===== src/rtl/uarch_pkg.sv =====
// Shared microarchitecture types and sizes for the store queue and its neighbours.
package uarch_pkg;

    localparam int TAG_WIDTH     = 6;
    localparam int SQ_ENTRIES    = 8;
    localparam int CPU_ADDR_BITS = 32;
    localparam int CPU_DATA_BITS = 32;

    typedef enum logic [1:0] {
        MEM_B = 2'd0,
        MEM_H = 2'd1,
        MEM_W = 2'd2
    } mem_size_e;

    typedef struct packed {
        logic                     valid;
        logic                     addr_rdy;
        logic                     committed;
        logic [TAG_WIDTH-1:0]     rob_tag;
        logic [CPU_ADDR_BITS-1:0] addr;
        logic [CPU_DATA_BITS-1:0] data;
        mem_size_e                size;
    } sq_entry_t;

endpackage


===== src/rtl/store_queue.sv =====
// In-order store queue: allocate at dispatch, capture from the AGU, commit in order,
// drain committed stores oldest-first to the data-memory port.
module store_queue
    import uarch_pkg::sq_entry_t, uarch_pkg::mem_size_e, uarch_pkg::TAG_WIDTH;
#(
    parameter int SQ_ENTRIES    = uarch_pkg::SQ_ENTRIES,
    parameter int CPU_ADDR_BITS = uarch_pkg::CPU_ADDR_BITS,
    parameter int CPU_DATA_BITS = uarch_pkg::CPU_DATA_BITS
) (
    input  logic                            clk,
    input  logic                            rst,
    input  logic                            flush,
    input  logic [1:0]                      sq_alloc_req,
    output logic [1:0]                      sq_alloc_gnt,
    input  logic [TAG_WIDTH-1:0]            sq_alloc_tag0,
    input  logic [TAG_WIDTH-1:0]            sq_alloc_tag1,
    input  logic                            exe_valid,
    input  logic [TAG_WIDTH-1:0]            exe_rob_tag,
    input  logic [CPU_ADDR_BITS-1:0]        exe_addr,
    input  logic [CPU_DATA_BITS-1:0]        exe_data,
    input  logic [1:0]                      exe_size,
    input  logic                            commit_store_val0,
    input  logic                            commit_store_val1,
    input  logic [TAG_WIDTH-1:0]            commit_store_id0,
    input  logic [TAG_WIDTH-1:0]            commit_store_id1,
    output logic                            mem_req_valid,
    input  logic                            mem_req_ready,
    output logic [CPU_ADDR_BITS-1:0]        mem_req_addr,
    output logic [CPU_DATA_BITS-1:0]        mem_req_data,
    output logic [1:0]                      mem_req_size,
    output logic                            sq_empty,
    output logic [$clog2(SQ_ENTRIES):0]     sq_count
);

    localparam int IDX_W = $clog2(SQ_ENTRIES);
    localparam int PTR_W = IDX_W + 1;

    typedef logic [PTR_W-1:0] ptr_t;

    // Circular distance; the wrap bit makes a full queue distinguishable from empty.
    function automatic ptr_t ptr_dist(input ptr_t from, input ptr_t to);
        return to - from;
    endfunction

    sq_entry_t q [SQ_ENTRIES];

    ptr_t head, cmt, tail;
    ptr_t count, free_slots, new_cmt, alloc_ptr1, cmt_ptr1;
    logic [1:0] n_alloc, n_commit;
    logic [SQ_ENTRIES-1:0] kill, exe_hit;
    logic mem_fire;
    sq_entry_t head_e;

    always_comb begin
        count      = ptr_dist(head, tail);
        free_slots = ptr_t'(SQ_ENTRIES) - count;
        sq_alloc_gnt = 2'b00;
        if (!flush) begin
            sq_alloc_gnt[0] = sq_alloc_req[0] && (free_slots >= ptr_t'(1));
            sq_alloc_gnt[1] = sq_alloc_req[1] &&
                              (sq_alloc_req[0] ? (free_slots >= ptr_t'(2))
                                               : (free_slots >= ptr_t'(1)));
        end
        n_alloc    = {1'b0, sq_alloc_gnt[0]} + {1'b0, sq_alloc_gnt[1]};
        alloc_ptr1 = sq_alloc_req[0] ? tail + ptr_t'(1) : tail;
        n_commit   = {1'b0, commit_store_val0} + {1'b0, commit_store_val1};
        cmt_ptr1   = commit_store_val0 ? cmt + ptr_t'(1) : cmt;
        new_cmt    = cmt + ptr_t'(n_commit);
    end

    // Speculative window after this cycle's commits, and AGU tag matches.
    always_comb begin
        kill    = '0;
        exe_hit = '0;
        for (int i = 0; i < SQ_ENTRIES; i++) begin
            kill[i] = ({1'b0, IDX_W'(i) - new_cmt[IDX_W-1:0]} < ptr_dist(new_cmt, tail));
            exe_hit[i] = q[i].valid && !q[i].committed && (q[i].rob_tag == exe_rob_tag);
        end
    end

    assign head_e        = q[head[IDX_W-1:0]];
    assign mem_req_valid = head_e.valid && head_e.committed;
    assign mem_req_addr  = head_e.addr;
    assign mem_req_data  = head_e.data;
    assign mem_req_size  = head_e.size;
    assign mem_fire      = mem_req_valid && mem_req_ready;
    assign sq_count      = count;
    assign sq_empty      = (head == tail);

    always_ff @(posedge clk) begin
        if (rst) begin
            head <= '0;
            cmt  <= '0;
            tail <= '0;
            for (int i = 0; i < SQ_ENTRIES; i++) begin
                q[i].valid     <= 1'b0;
                q[i].addr_rdy  <= 1'b0;
                q[i].committed <= 1'b0;
            end
        end else begin
            if (mem_fire) begin
                q[head[IDX_W-1:0]].valid     <= 1'b0;
                q[head[IDX_W-1:0]].committed <= 1'b0;
                head <= head + ptr_t'(1);
            end
            if (commit_store_val0) q[cmt[IDX_W-1:0]].committed      <= 1'b1;
            if (commit_store_val1) q[cmt_ptr1[IDX_W-1:0]].committed <= 1'b1;
            cmt <= new_cmt;
            if (exe_valid && !flush) begin
                for (int i = 0; i < SQ_ENTRIES; i++) begin
                    if (exe_hit[i]) begin
                        q[i].addr     <= exe_addr;
                        q[i].data     <= exe_data;
                        q[i].size     <= mem_size_e'(exe_size);
                        q[i].addr_rdy <= 1'b1;
                    end
                end
            end
            if (sq_alloc_gnt[0]) begin
                q[tail[IDX_W-1:0]].valid     <= 1'b1;
                q[tail[IDX_W-1:0]].addr_rdy  <= 1'b0;
                q[tail[IDX_W-1:0]].committed <= 1'b0;
                q[tail[IDX_W-1:0]].rob_tag   <= sq_alloc_tag0;
            end
            if (sq_alloc_gnt[1]) begin
                q[alloc_ptr1[IDX_W-1:0]].valid     <= 1'b1;
                q[alloc_ptr1[IDX_W-1:0]].addr_rdy  <= 1'b0;
                q[alloc_ptr1[IDX_W-1:0]].committed <= 1'b0;
                q[alloc_ptr1[IDX_W-1:0]].rob_tag   <= sq_alloc_tag1;
            end
            // Flush drops only the speculative tail; committed stores keep draining.
            if (flush) begin
                for (int i = 0; i < SQ_ENTRIES; i++) begin
                    if (kill[i]) q[i].valid <= 1'b0;
                end
                tail <= new_cmt;
            end else begin
                tail <= tail + ptr_t'(n_alloc);
            end
        end
    end

    // Retiring stores must match the in-order entry and already have an address.
    always_ff @(posedge clk) begin
        if (!rst && commit_store_val0) begin
            assert (q[cmt[IDX_W-1:0]].valid && q[cmt[IDX_W-1:0]].addr_rdy &&
                    q[cmt[IDX_W-1:0]].rob_tag == commit_store_id0);
        end
        if (!rst && commit_store_val1) begin
            assert (q[cmt_ptr1[IDX_W-1:0]].valid && q[cmt_ptr1[IDX_W-1:0]].addr_rdy &&
                    q[cmt_ptr1[IDX_W-1:0]].rob_tag == commit_store_id1);
        end
    end

endmodule


===== config.mk =====
export PLATFORM = asap7
export DESIGN_NAME = store_queue
export DESIGN_NICKNAME = d
export VERILOG_FILES = /design/src/rtl/uarch_pkg.sv /design/src/rtl/store_queue.sv
export SDC_FILE = /design/constraint.sdc
export NUM_CORES = 1
export LEC_CHECK = 0
export BUFFER_PORTS_ARGS = -buffer_cell BUFx4_ASAP7_75t_R
export CAP_MARGIN = 20
export CORE_ASPECT_RATIO = 0.5
export CORE_MARGIN = 1.5
export CORE_UTILIZATION = 45
export CORNER = BC
export DETAILED_ROUTE_END_ITERATION = 6
export SYNTH_ARGS = -nofsm -noshare
export SYNTH_HDL_FRONTEND = slang
export SYNTH_SLANG_ARGS = --single-unit

===== constraint.sdc =====
# times in ps, capacitances in fF
create_clock -name clk -period 1220 [get_ports clk]
set_input_delay 183 -clock clk [delete_from_list [all_inputs] [get_ports clk]]
set_output_delay 183 -clock clk [all_outputs]
set_load 1 [all_outputs]

Word level (Yosys, flattened, before mapping)
Memory sizes are Yosys's and may differ from the RTL's. A register that Yosys moved wholly into a read port is not among the register bits.
Cells that the tools add are included.
{ "totals": {"register_bits": 12, "ramBits": 600, "in_bits": 105, "wordCells": 249, "mem_count": 1} }
{ "op_classes": {"addsub": 18, "n_lt_le_gt_ge": 10, "eq_ne": 17, "muxes": 105, "bitwise": 65, "n_reduce_logical": 30} }
{ "mem_list": {"columns": ["memory", "words", "width", "rd", "rd_ports_with_merged_regs", "wr", "line_no", "text"], "rows": [
  ["q", 8, 75, 9, 1, 13, "store_queue.sv:45", "sq_entry_t q [SQ_ENTRIES];"]
]} }
{ "ops": {"columns": ["op", "count"], "rows": [
  ["1-bit two-way mux", 99],
  ["6-bit == test", 8],
  ["3-bit by 4-bit less-than comparator with 1-bit output", 8],
  ["3-bit == test, second input constant", 8],
  ["1-bit bitwise AND", 23],
  ["1-bit logical AND", 21],
  ["1-bit bitwise OR", 17],
  ["1-bit inverter", 16],
  ["3-bit two-way mux", 4],
  ["3-bit subtractor, first input constant", 4],
  ["1-bit logical NOT", 9],
  ["4-bit by 2-bit adder with 4-bit output", 2],
  ["1-bit bitwise AND, second input constant", 8],
  ["4-bit subtractor", 2],
  ["3-bit by 1-bit adder with 3-bit output, second input constant", 2],
  ["1-bit by 3-bit subtractor with 3-bit output, first input constant", 2],
  ["2-bit by 3-bit subtractor with 3-bit output, first input constant", 2],
  ["1-bit by 1-bit adder with 2-bit output", 2],
  ["4-bit by 1-bit adder with 4-bit output, second input constant", 1],
  ["4-bit == test", 1],
  ["4-bit by 1-bit greater-or-equal comparator with 1-bit output, second input constant", 1],
  ["4-bit by 2-bit greater-or-equal comparator with 1-bit output, second input constant", 1],
  ["4-bit two-way mux", 1],
  ["4-bit subtractor, first input constant", 1],
  ["2 further kinds", 2]
]} }

Logic depth before layout (Yosys ltp)
Gate-level depths: netlist of the first run.
{ "depth": {"depth_word": 18, "mapped_depth": 16, "mapped_depth_nobuf": 13} }

Least setup slack after synthesis of the first run
OpenSTA, ideal clock, no wires.
{ "synth_path": {"path_kind": "input to register", "start": "in commit_store_val0", "end": "mem q[3][74] (netlist bit)", "arrival_ps": 548.3, "t_required_ps": 1204.8, "path_slack_ps": 656.5, "path_stages": 16, "n_path_buf": 3, "path_cell_list": "BUFx2 INVx1 FAx1 BUFx2 NAND2x1 AO21x1 AND2x2 FAx1 BUFx2 OA211x2 OR4x1 OA33x2 AO21x1 OA211x2 NAND2x1 AO22x2"} }
{ "synth_lines": {"columns": ["element", "line_no", "text"], "rows": [
  ["from (decl)", "store_queue.sv:22", "input logic commit_store_val0,"],
  ["to (decl)", "store_queue.sv:45", null]
]} }

==> impl_metrics.tcl, run 1 <==
set metrics [dict create \
    hold_viol_final 0 \
    yosys_most_used_dff "DFFHQNx1" \
    initial_core_util_pct 45.4 \
    wl_m2_um 3970 \
    synth_fp_nets 3434 \
    first_iter_violations 480 \
    synthXorXnorAreaFrac_pct 2.12 \
    m3_length_um 4070 \
    gr-usage-all-layers_pct 8.99 \
    dr_wl_m4_um 459 \
    r2r_slack_ps 622 \
    routed_via_density 7.98 \
    clock-sinks 607 \
    dp_hpwl_um 5120 \
    fp.coreArea_um2 941 \
    yosys_register_bits 607 \
    cp-end-kind "flop" \
    nNetsFinal 3396 \
    ant_nets 0 \
    postCtsSetupBuffers 0 \
    drive_above_1_share_pct 37.8 \
    ys_seq_area_share_pct 41.4 \
    fill_cells 4708 \
    cp-start-kind "input port" \
    arrival_ps 743 \
    period_needed_ps 684 \
    clockRootBuffer "BUFx16f" \
    netlist_area_um2 428 \
    cts_tree "built" \
    synthAdderAreaFrac_pct 0.344 \
    p_leak_nw 346 \
    drt-total-wl_um 8860 \
    worst_r2r_path_depth 12 \
    fp.dieH_um 24.8 \
    vias 28008 \
    gp_congestion 0.533 \
    path_class "in -> reg" \
    synth_warnings 1 \
    rr_endpoint "q[2][74]" \
    overflow 0 \
    final_max_slew_viol_count 74 \
    final_common_cell "NAND2x1" \
    tns_ps 0 \
    die_w_um 46.6 \
    power_density_mw_per_mm2 3960 \
    postLayoutCoreUtil_pct 47.9 \
    syn_to_final_growth_pct 5.42 \
    cts_resized 0 \
    syn_area_per_cell_um2 0.129 \
    min_period_over_period_pct 56.0 \
    die_area_mm2 0.00116 \
    min_path_cells 1 \
    cts_made_buffers 29 \
    wl_per_cell_um 2.52 \
    synth_compound_area_share_pct 27.6 \
    min_from "q[1][67]" \
    fmax_ghz 1.46 \
    run_status "finished, violations left" \
    diodes 0 \
    max_slew_margin_pct -12.4 \
    row_count 80 \
    violations "max-slew violations" \
    rsz0062_at_grt "false" \
    grt_pass1_vias 25011 \
    final_cell_mix "741 x NAND2x1, 606 x OA21x2, 604 x DFFHQNx1" \
    setup_viol 0 \
    cts_max_level 1 \
    r2r_start "cmt[0]" \
    synth_comb_area_leader "compound AO/OA/AOI/OAI gates" \
    maxCapViolations 0 \
    drc 0 \
    synth_simple_gate_area_share_pct 21.2 \
    grt_max_degree 101 \
    holdBufCountCts 0 \
    async_reset_ff_share_pct 0 \
    min_to "q[1][67]" \
    dr.pass1.iters 4 \
    skew_ps 13.2 \
    crit_fanout 11 \
    clk_pin_slew_ps 16 \
    ir_drop_v 0.00207 \
    insertion_delay_ps 77 \
    clockBufferDepth 3 \
    ys_types 44 \
    grt_pass1_wl_um 13600 \
    tightest_slew_ps 360 \
    min_path_type "reg -> reg" \
    netlist_instances 3325 \
    numPortBuffers 166 \
    cp.required_ps 1279 \
    pin_count 179 \
]
==> sequential cells by signal (all words and copies together), names as in the netlist, named ones only <==
| signal | cells |
|---|---|
| head | 4 |
| tail | 4 |
| q | 592 |
| cmt | 4 |
==> synth_stat cells (4+ instances only) <==
master / instances / area share, %
BUFx2: 232 / 4.0
OA21x2: 606 / 14
AO21x1: 130 / 2.7
NOR2x1: 15 / 0.31
MAJx2: 5 / 0.15
FAx1: 4 / 0.19
AND3x1: 26 / 0.53
XNOR2x1: 5 / 0.20
OAI22x1: 15 / 0.51
OR5x1: 8 / 0.22
AND4x1: 13 / 0.31
NAND2x1: 741 / 15
INVx1: 267 / 2.7
OR4x1: 19 / 0.45
BUFx3: 18 / 0.37
AOI21x1: 4 / 0.11
XNOR2x2: 48 / 1.8
BUFx6f: 4 / 0.14
OAI21x1: 83 / 2.3
AOI22x1: 7 / 0.24
AND2x2: 21 / 0.43
DFFHQNx1: 607 / 41
OR2x2: 73 / 1.5
AO22x1: 25 / 0.77
OA211x2: 225 / 6.1
OR3x1: 90 / 1.8
==> logic make-up (layout without fill, tap and decap cells) <==
group           Yosys count  after routing
xor+xnor                 56             56
flops                   607            607
buf+inv                 527            510
compound gates         1107           1107
simple gates           1019           1019
fa+ha+maj                 9              9
==> final cells by class <==
class	count	area, um2	area share [%]
Clock buffer	43	15.9	3.53
Clock inverter	9	1.33	0.294
Inverter	267	11.7	2.60
Multi-Input combinational cell	2191	219	48.6
Sequential cell	607	177	39.3
Tap cell	201	5.86	1.30
Timing Repair Buffer	191	19.9	4.41
==> worst max-delay path, cell delays in order <==
cell	delay, ps
BUFx4	20
INVx1	13
FAx1	122
NAND2x1	55
AO21x1	21
AND2x2	18
FAx1	108
OA211x2	64
OR4x1	29
OA33x2	30
AO21x1	15
OA211x2	32
AND4x1	18
OAI21x1	9
==> metal layers <==
layer,vias to the layer above,track usage (%),share of wire (%)
M1,10993,-,-
M3,1031,17.4,46
M6,0,0,0
M5,0,2.31,4.1
M4,200,1.40,5.2
M2,15784,22.8,45
M7,-,0,0
==> worst max path at each step <==
stage | start | endpoint | slack (ps) | cells after the start
after floorplan | commit_store_val0 | q[3][74] | 656 | 16
after global placement | commit_store_val0 | q[6][74] | 479 | 14
after detailed placement | commit_store_val0 | q[6][74] | 474 | 14
after CTS | flop | mem_req_data[25] | 544 | 7
after global routing | commit_store_val0 | q[2][74] | 526 | 14
final | commit_store_val0 | q[2][74] | 536 | 14
==> per-stage QoR <==
step	worst slack (ps)	area, um2	hold WS (ps)	power [mW]	cells
3_3_place_gp	479	433	37.4	1.14	3456
5_1_grt	526	451	38.7	1.83	3509
6_report	536	451	37.6	1.78	3509
2_1_floorplan	656	428	36.3	1.09	3325
3_5_place_dp	474	434	37.3	1.14	3457
4_1_cts	544	451	37.8	1.79	3509
==> where the power goes <==
part           switching, mW  internal [mW]  total (mW)
logic                  0.104          0.154       0.259
clock network          0.275          0.398       0.673
registers             0.0357          0.815       0.851
total                  0.415           1.37        1.78
Note: power is estimated with default switching activity, not from simulation.
==> inputs of run 2 (changes only) <==
==> constraint.sdc (replaced) <==
# times in ps, capacitances in fF
create_clock -name clk -period 688 [get_ports clk]
set_input_delay 103.2 -clock clk [delete_from_list [all_inputs] [get_ports clk]]
set_output_delay 103.2 -clock clk [all_outputs]
set_load 1 [all_outputs]
==> run 2 against run 1 <==
  * Sequential power grew 77%
  * Via count grew 0.56%
  * Setup slack lost 370 ps
  * The run now ends clean
  * First-iteration DRC count shrank 14%
  * Die area is the same
  * Clock skew shrank 0.35 ps
  * Register-to-register slack lost 440 ps
  * Largest cell class unchanged
  * Sequential share of layout area shrank 0.092 points
  * Combinational power grew 78%
  * Worst hold slack gained 0.58 ps
==> impl_metrics.tcl, run 2 (synthesized netlist as in run 1, its figures left out) <==
set metrics [dict create \
    run_status "complete, no violations" \
    max_slew_margin_pct 23.6 \
    cts_tree "built" \
    dp_hpwl_um 5280 \
    fill_cells 4703 \
    holdBufCountCts 0 \
    largest_register_ff_count 592 \
    ir_drop_v 0.00432 \
    clock-sinks 607 \
    worst_r2r_path_depth 13 \
    final_cell_mix "741 x NAND2x1, 606 x OA21x2, 604 x DFFHQNx1" \
    r2r_start "cmt[0]" \
    row_count 80 \
    gr-usage-all-layers_pct 8.87 \
    post-place-cells 3469 \
    drt-total-wl_um 8780 \
    cp.required_ps 585 \
    setup_viol 0 \
    min_period_over_period_pct 76.1 \
    insertion_delay_ps 76 \
    clk_pin_slew_ps 18 \
    critPathMaxStageDelay_ps 61 \
    crit_fanout 106 \
    gp_congestion 0.543 \
    min_path_cells 1 \
    routed_via_density 8.00 \
    pin_count 179 \
    maxCapViolations 0 \
    crit_path_cell_trace "BUFx3 -> BUFx6f -> OA211x2 -> OR3x1 -> OA21x2 -> BUFx4" \
    final_common_cell "NAND2x1" \
    cts_made_buffers 29 \
    wl_m2_um 3900 \
    finalNonFillerCells 3522 \
    path_class "reg -> out" \
    die_w_um 46.6 \
    grt_pass1_wl_um 13500 \
    cp-end-kind "output port" \
    rr_endpoint "q[2][74]" \
    postCtsSetupBuffers 0 \
    vias 28164 \
    nNetsFinal 3408 \
    critPathTopFamily "buffers and inverters" \
    critPathSlowestCell "DFFHQNx3" \
    min_from "q[5][68]" \
    grt_max_degree 115 \
    final_max_slew_viol_count 0 \
    die_area_mm2 0.00116 \
    numPortBuffers 166 \
    dr_wl_m4_um 431 \
    fp.coreArea_um2 941 \
    min_to "q[5][68]" \
    grt_pass1_vias 25198 \
    cp-start-kind "flop" \
    p_leak_nw 348 \
    regMostFlops "q" \
    min_path_type "reg -> reg" \
    m3_length_um 4100 \
    first_iter_violations 414 \
    clockRootBuffer "BUFx16f" \
    drc 0 \
    tns_ps 0 \
    ant_nets 0 \
    diodes 0 \
    dr.pass1.iters 4 \
    critPathBufInv 3 \
    syn_to_final_growth_pct 5.67 \
    cts_max_level 1 \
    period_needed_ps 524 \
    fp.dieH_um 24.8 \
    drive_above_1_share_pct 38.0 \
    initial_core_util_pct 45.4 \
    cts_resized 0 \
    tightest_slew_ps 245 \
    r2r_slack_ps 184 \
    power_density_mw_per_mm2 7000 \
    hold_viol_final 0 \
    rsz0062_at_grt "false" \
    skew_ps 12.8 \
    wl_per_cell_um 2.49 \
    clockBufferDepth 3 \
    arrival_ps 420 \
    fmax_ghz 1.91 \
    overflow 0 \
]
==> run 2: cell types whose count changed in the layout (fill, tap and decap cells not counted), sizes merged <==
cell | previous run | this run
CKINVDC | 2 | 1
BUF | 234 | 250
INV | 274 | 272
==> run 2: area by class of cell <==
type                            count  area (um2)  area share (%)
Clock buffer                       47        16.4            3.62
Multi-Input combinational cell   2191         219            48.5
Inverter                          267        11.7            2.60
Timing Repair Buffer              203        21.0            4.65
Tap cell                          201        5.86            1.30
Clock inverter                      6       0.816           0.181
Sequential cell                   607         177            39.2
==> run 2: worst reg2reg max path, delay by kind of cell, from the launching register on <==
kind                     cells  stage delay (ps)
adder cells (fa/ha/maj)      2              159
AO/OA/AOI/OAI                6              139
AND/OR/NAND/NOR              4              119
flip-flops                   1               54
buffers and inverters        1               24
==> run 2: how the worst max path moves through the flow <==
stage / slack [ps] / endpoint / cells past startpoint / startpoint
3_3_place_gp: 109 / q[6][74] / 15 / commit_store_val0
2_1_floorplan: 204 / q[3][74] / 16 / commit_store_val0
6_report: 164 / mem_req_data[22] / 6 / flop
5_1_grt: 151 / sq_alloc_gnt[1] / 8 / head[0]
3_5_place_dp: 110 / q[6][74] / 15 / commit_store_val0
4_1_cts: 166 / sq_alloc_gnt[1] / 8 / head[0]
==> run 2: per-stage QoR <==
| step | hold slack (ps) | power, mW | setup slack [ps] | instance area [um2] | util (%) |
|---|---|---|---|---|---|
| 2_1_floorplan | 36.3 | 1.93 | 204 | 428 | - |
| 3_3_place_gp | 37.4 | 2.02 | 109 | 435 | 46.2 |
| 3_5_place_dp | 37.7 | 2.02 | 110 | 435 | 46.2 |
| 4_1_cts | 38.2 | 3.18 | 166 | 452 | 48.0 |
| 5_1_grt | 39.0 | 3.24 | 151 | 452 | 48.0 |
| 6_report | 38.2 | 3.16 | 164 | 452 | 48.0 |
==> run 2: metal layers <==
layer,vias up,share of wire (%),GRT usage [%]
M7,-,0,0
M6,0,0,0
M5,0,4.0,2.14
M4,193,4.9,1.32
M3,989,47,17.5
M2,15965,44,22.3
M1,11017,-,-
==> run 2: where the power goes <==
part,switching [mW],internal [mW],total (mW)
clock network,0.479,0.715,1.19
registers,0.0632,1.45,1.51
logic,0.187,0.274,0.462
total,0.729,2.44,3.16
==> inputs of run 3 (changes only) <==
==> constraint.sdc (replaced) <==
# times in ps, capacitances in fF
create_clock -name clk -period 510 [get_ports clk]
set_input_delay 76.5 -clock clk [delete_from_list [all_inputs] [get_ports clk]]
set_output_delay 76.5 -clock clk [all_outputs]
set_load 1 [all_outputs]
==> run 3 against run 2 <==
  * Wire length grew 0.92%
  * Via count shrank 0.17%
  * Total power grew 34%
  * First-iteration DRC count grew 27%
  * Sequential share of layout area shrank 0.31 points
  * Clock skew shrank 1.3 ps
  * Combinational power grew 38%
  * Non-clock buffer count grew 40
  * Utilization grew 0.39 points
  * Cell area grew 0.81%
==> impl_metrics.tcl, run 3 (synthesized netlist as in run 1, its figures left out) <==
set metrics [dict create \
    period_needed_ps 491 \
    cts_made_buffers 29 \
    setup_viol 0 \
    grt_pass1_vias 25272 \
    path_class "reg -> reg" \
    pwr-share-comb_pct 15.0 \
    cts_max_level 1 \
    internal_power_mw 3.24 \
    grt_pass1_wl_um 13600 \
    cts_tree "built" \
    final_cell_area_um2 456 \
    p_leak_nw 355 \
    final_common_cell "NAND2x1" \
    p_sw_share_pct 23.6 \
    m3_length_um 4080 \
    pre_cts_ws_ps -24.3 \
    critPathMaxStageDelay_ps 116 \
    min_period_over_period_pct 96.3 \
    nNetsFinal 3448 \
    syn_to_final_growth_pct 6.53 \
    wl_per_cell_um 2.49 \
    run_status "complete, no violations" \
    row_count 80 \
    cp-end-kind "flop" \
    clk_pin_slew_ps 25 \
    dp_hpwl_um 5610 \
    clkPwrFrac_pct 37.3 \
    skew_ps 11.5 \
    tns_ps 0 \
    fill_cells 4762 \
    overflow 0 \
    clockBufferDepth 3 \
    clockRootBuffer "BUFx16f" \
    drc 0 \
    crit_fanout 10 \
    min_path_type "in -> reg" \
    max_slew_margin_pct 7.91 \
    final_cell_mix "741 x NAND2x1, 606 x OA21x2, 604 x DFFHQNx1" \
    fmax_ghz 2.04 \
    netSwitchingPower_mw 1.00 \
    place_area_um2 439 \
    cp-start-kind "flop" \
    fp.coreArea_um2 941 \
    ir_drop_v 0.00437 \
    diodes 0 \
    insertion_delay_ps 74 \
    gr-usage-all-layers_pct 8.98 \
    initial_core_util_pct 45.4 \
    vias 28117 \
    finalWorstSetupSlack_ps 18.9 \
    drt-total-wl_um 8860 \
    maxCapViolations 0 \
    hold_viol_final 0 \
    cp.required_ps 572 \
    p_seq_share_pct 47.8 \
    pin_count 179 \
    arrival_ps 553 \
    largest_register_ff_count 592 \
    fp.dieH_um 24.8 \
    power_density_mw_per_mm2 9310 \
    postCtsSetupBuffers 0 \
    wl_m2_um 3940 \
    routed_via_density 7.89 \
    numPortBuffers 166 \
    postLayoutCoreUtil_pct 48.4 \
    rsz0062_at_grt "false" \
    p_total_mw 4.24 \
    critPathSlowestCell "FAx1" \
    gp_congestion 0.545 \
    cts_resized 0 \
    final_max_slew_viol_count 0 \
    holdBufCountCts 0 \
    regMostFlops "q" \
    ant_nets 0 \
    first_iter_violations 525 \
    dr_wl_m4_um 475 \
    tightest_slew_ps 295 \
    drive_above_1_share_pct 38.8 \
    die_area_mm2 0.00116 \
    die_w_um 46.6 \
    clock-sinks 607 \
    grt_max_degree 84 \
    dr.pass1.iters 4 \
    crit_path_cell_trace "FAx1 -> BUFx3 -> INVx1 -> OR3x1 -> NAND2x1 -> FAx1 -> OA211x2 -> OR4x1 -> OA33x2 -> AO21x1 -> OA211x2 -> AND4x1 -> OAI21x1" \
]
[run 3: cell count changes in the layout (fill, tap and decap cells not counted), moves of 4 or more]
| cell | change |
|---|---|
| BUFx3 | +29 |
| BUFx6f | +11 |
| BUFx4f | -4 |
| INVx3 | +4 |
| INVx5 | +4 |
[run 3: stage by stage]
stage               std cells  hold slack (ps)
floorplan                3325             36.3
global placement         3509             37.4
detailed placement       3509             37.5
CTS                      3563             15.8
global route             3563             19.7
finish                   3563             22.1
[run 3: worst paths after layout]
| path | startpoint | to | slack, ps | cells after the start |
|---|---|---|---|---|
| hold reg to reg | q[1][67] | q[1][67] | 38 | 1 |
| setup / recovery | cmt[0] | q[2][74] | 19 | 13 |
| setup reg to reg | cmt[0] | q[2][74] | 19 | 13 |
| hold / removal | exe_addr[17] | q[5][51] | 22 | 2 |
[run 3: final cells by class]
cell class | count | area (um2) | share of cell area [%]
tap | 201 | 5.86 | 1.29
sequential | 607 | 177 | 38.9
multi-input combinational | 2191 | 219 | 48.1
clock inverter | 14 | 1.55 | 0.339
inverter | 267 | 11.7 | 2.58
clock buffer | 40 | 15.2 | 3.33
timing repair buffer | 243 | 25.1 | 5.52
[run 3: worst max-delay path, delay by kind of cell, from the launching register on]
| kind | cells | cell delay, ps |
|---|---|---|
| compound gates | 5 | 150 |
| flops | 1 | 54 |
| buf+inv | 2 | 37 |
| fa+ha+maj | 2 | 146 |
| simple gates | 4 | 89 |
[run 3: power groups by stage]
| stage | clock network [mW] | logic, mW | registers [mW] |
|---|---|---|---|
| global placement | 0 | 0.633 | 2.10 |
| CTS | 1.59 | 0.638 | 2.03 |
| global route | 1.64 | 0.664 | 2.03 |
| floorplan | 0 | 0.517 | 2.09 |
| finish | 1.58 | 0.636 | 2.03 |
| detailed placement | 0 | 0.636 | 2.10 |
[run 3: metal layers]
layer | share of wire [%] | track usage [%]
M7 | 0 | 0
M5 | 4.2 | 2.22
M2 | 44 | 22.8
M3 | 46 | 17.5
M6 | 0 | 0
M4 | 5.4 | 1.31
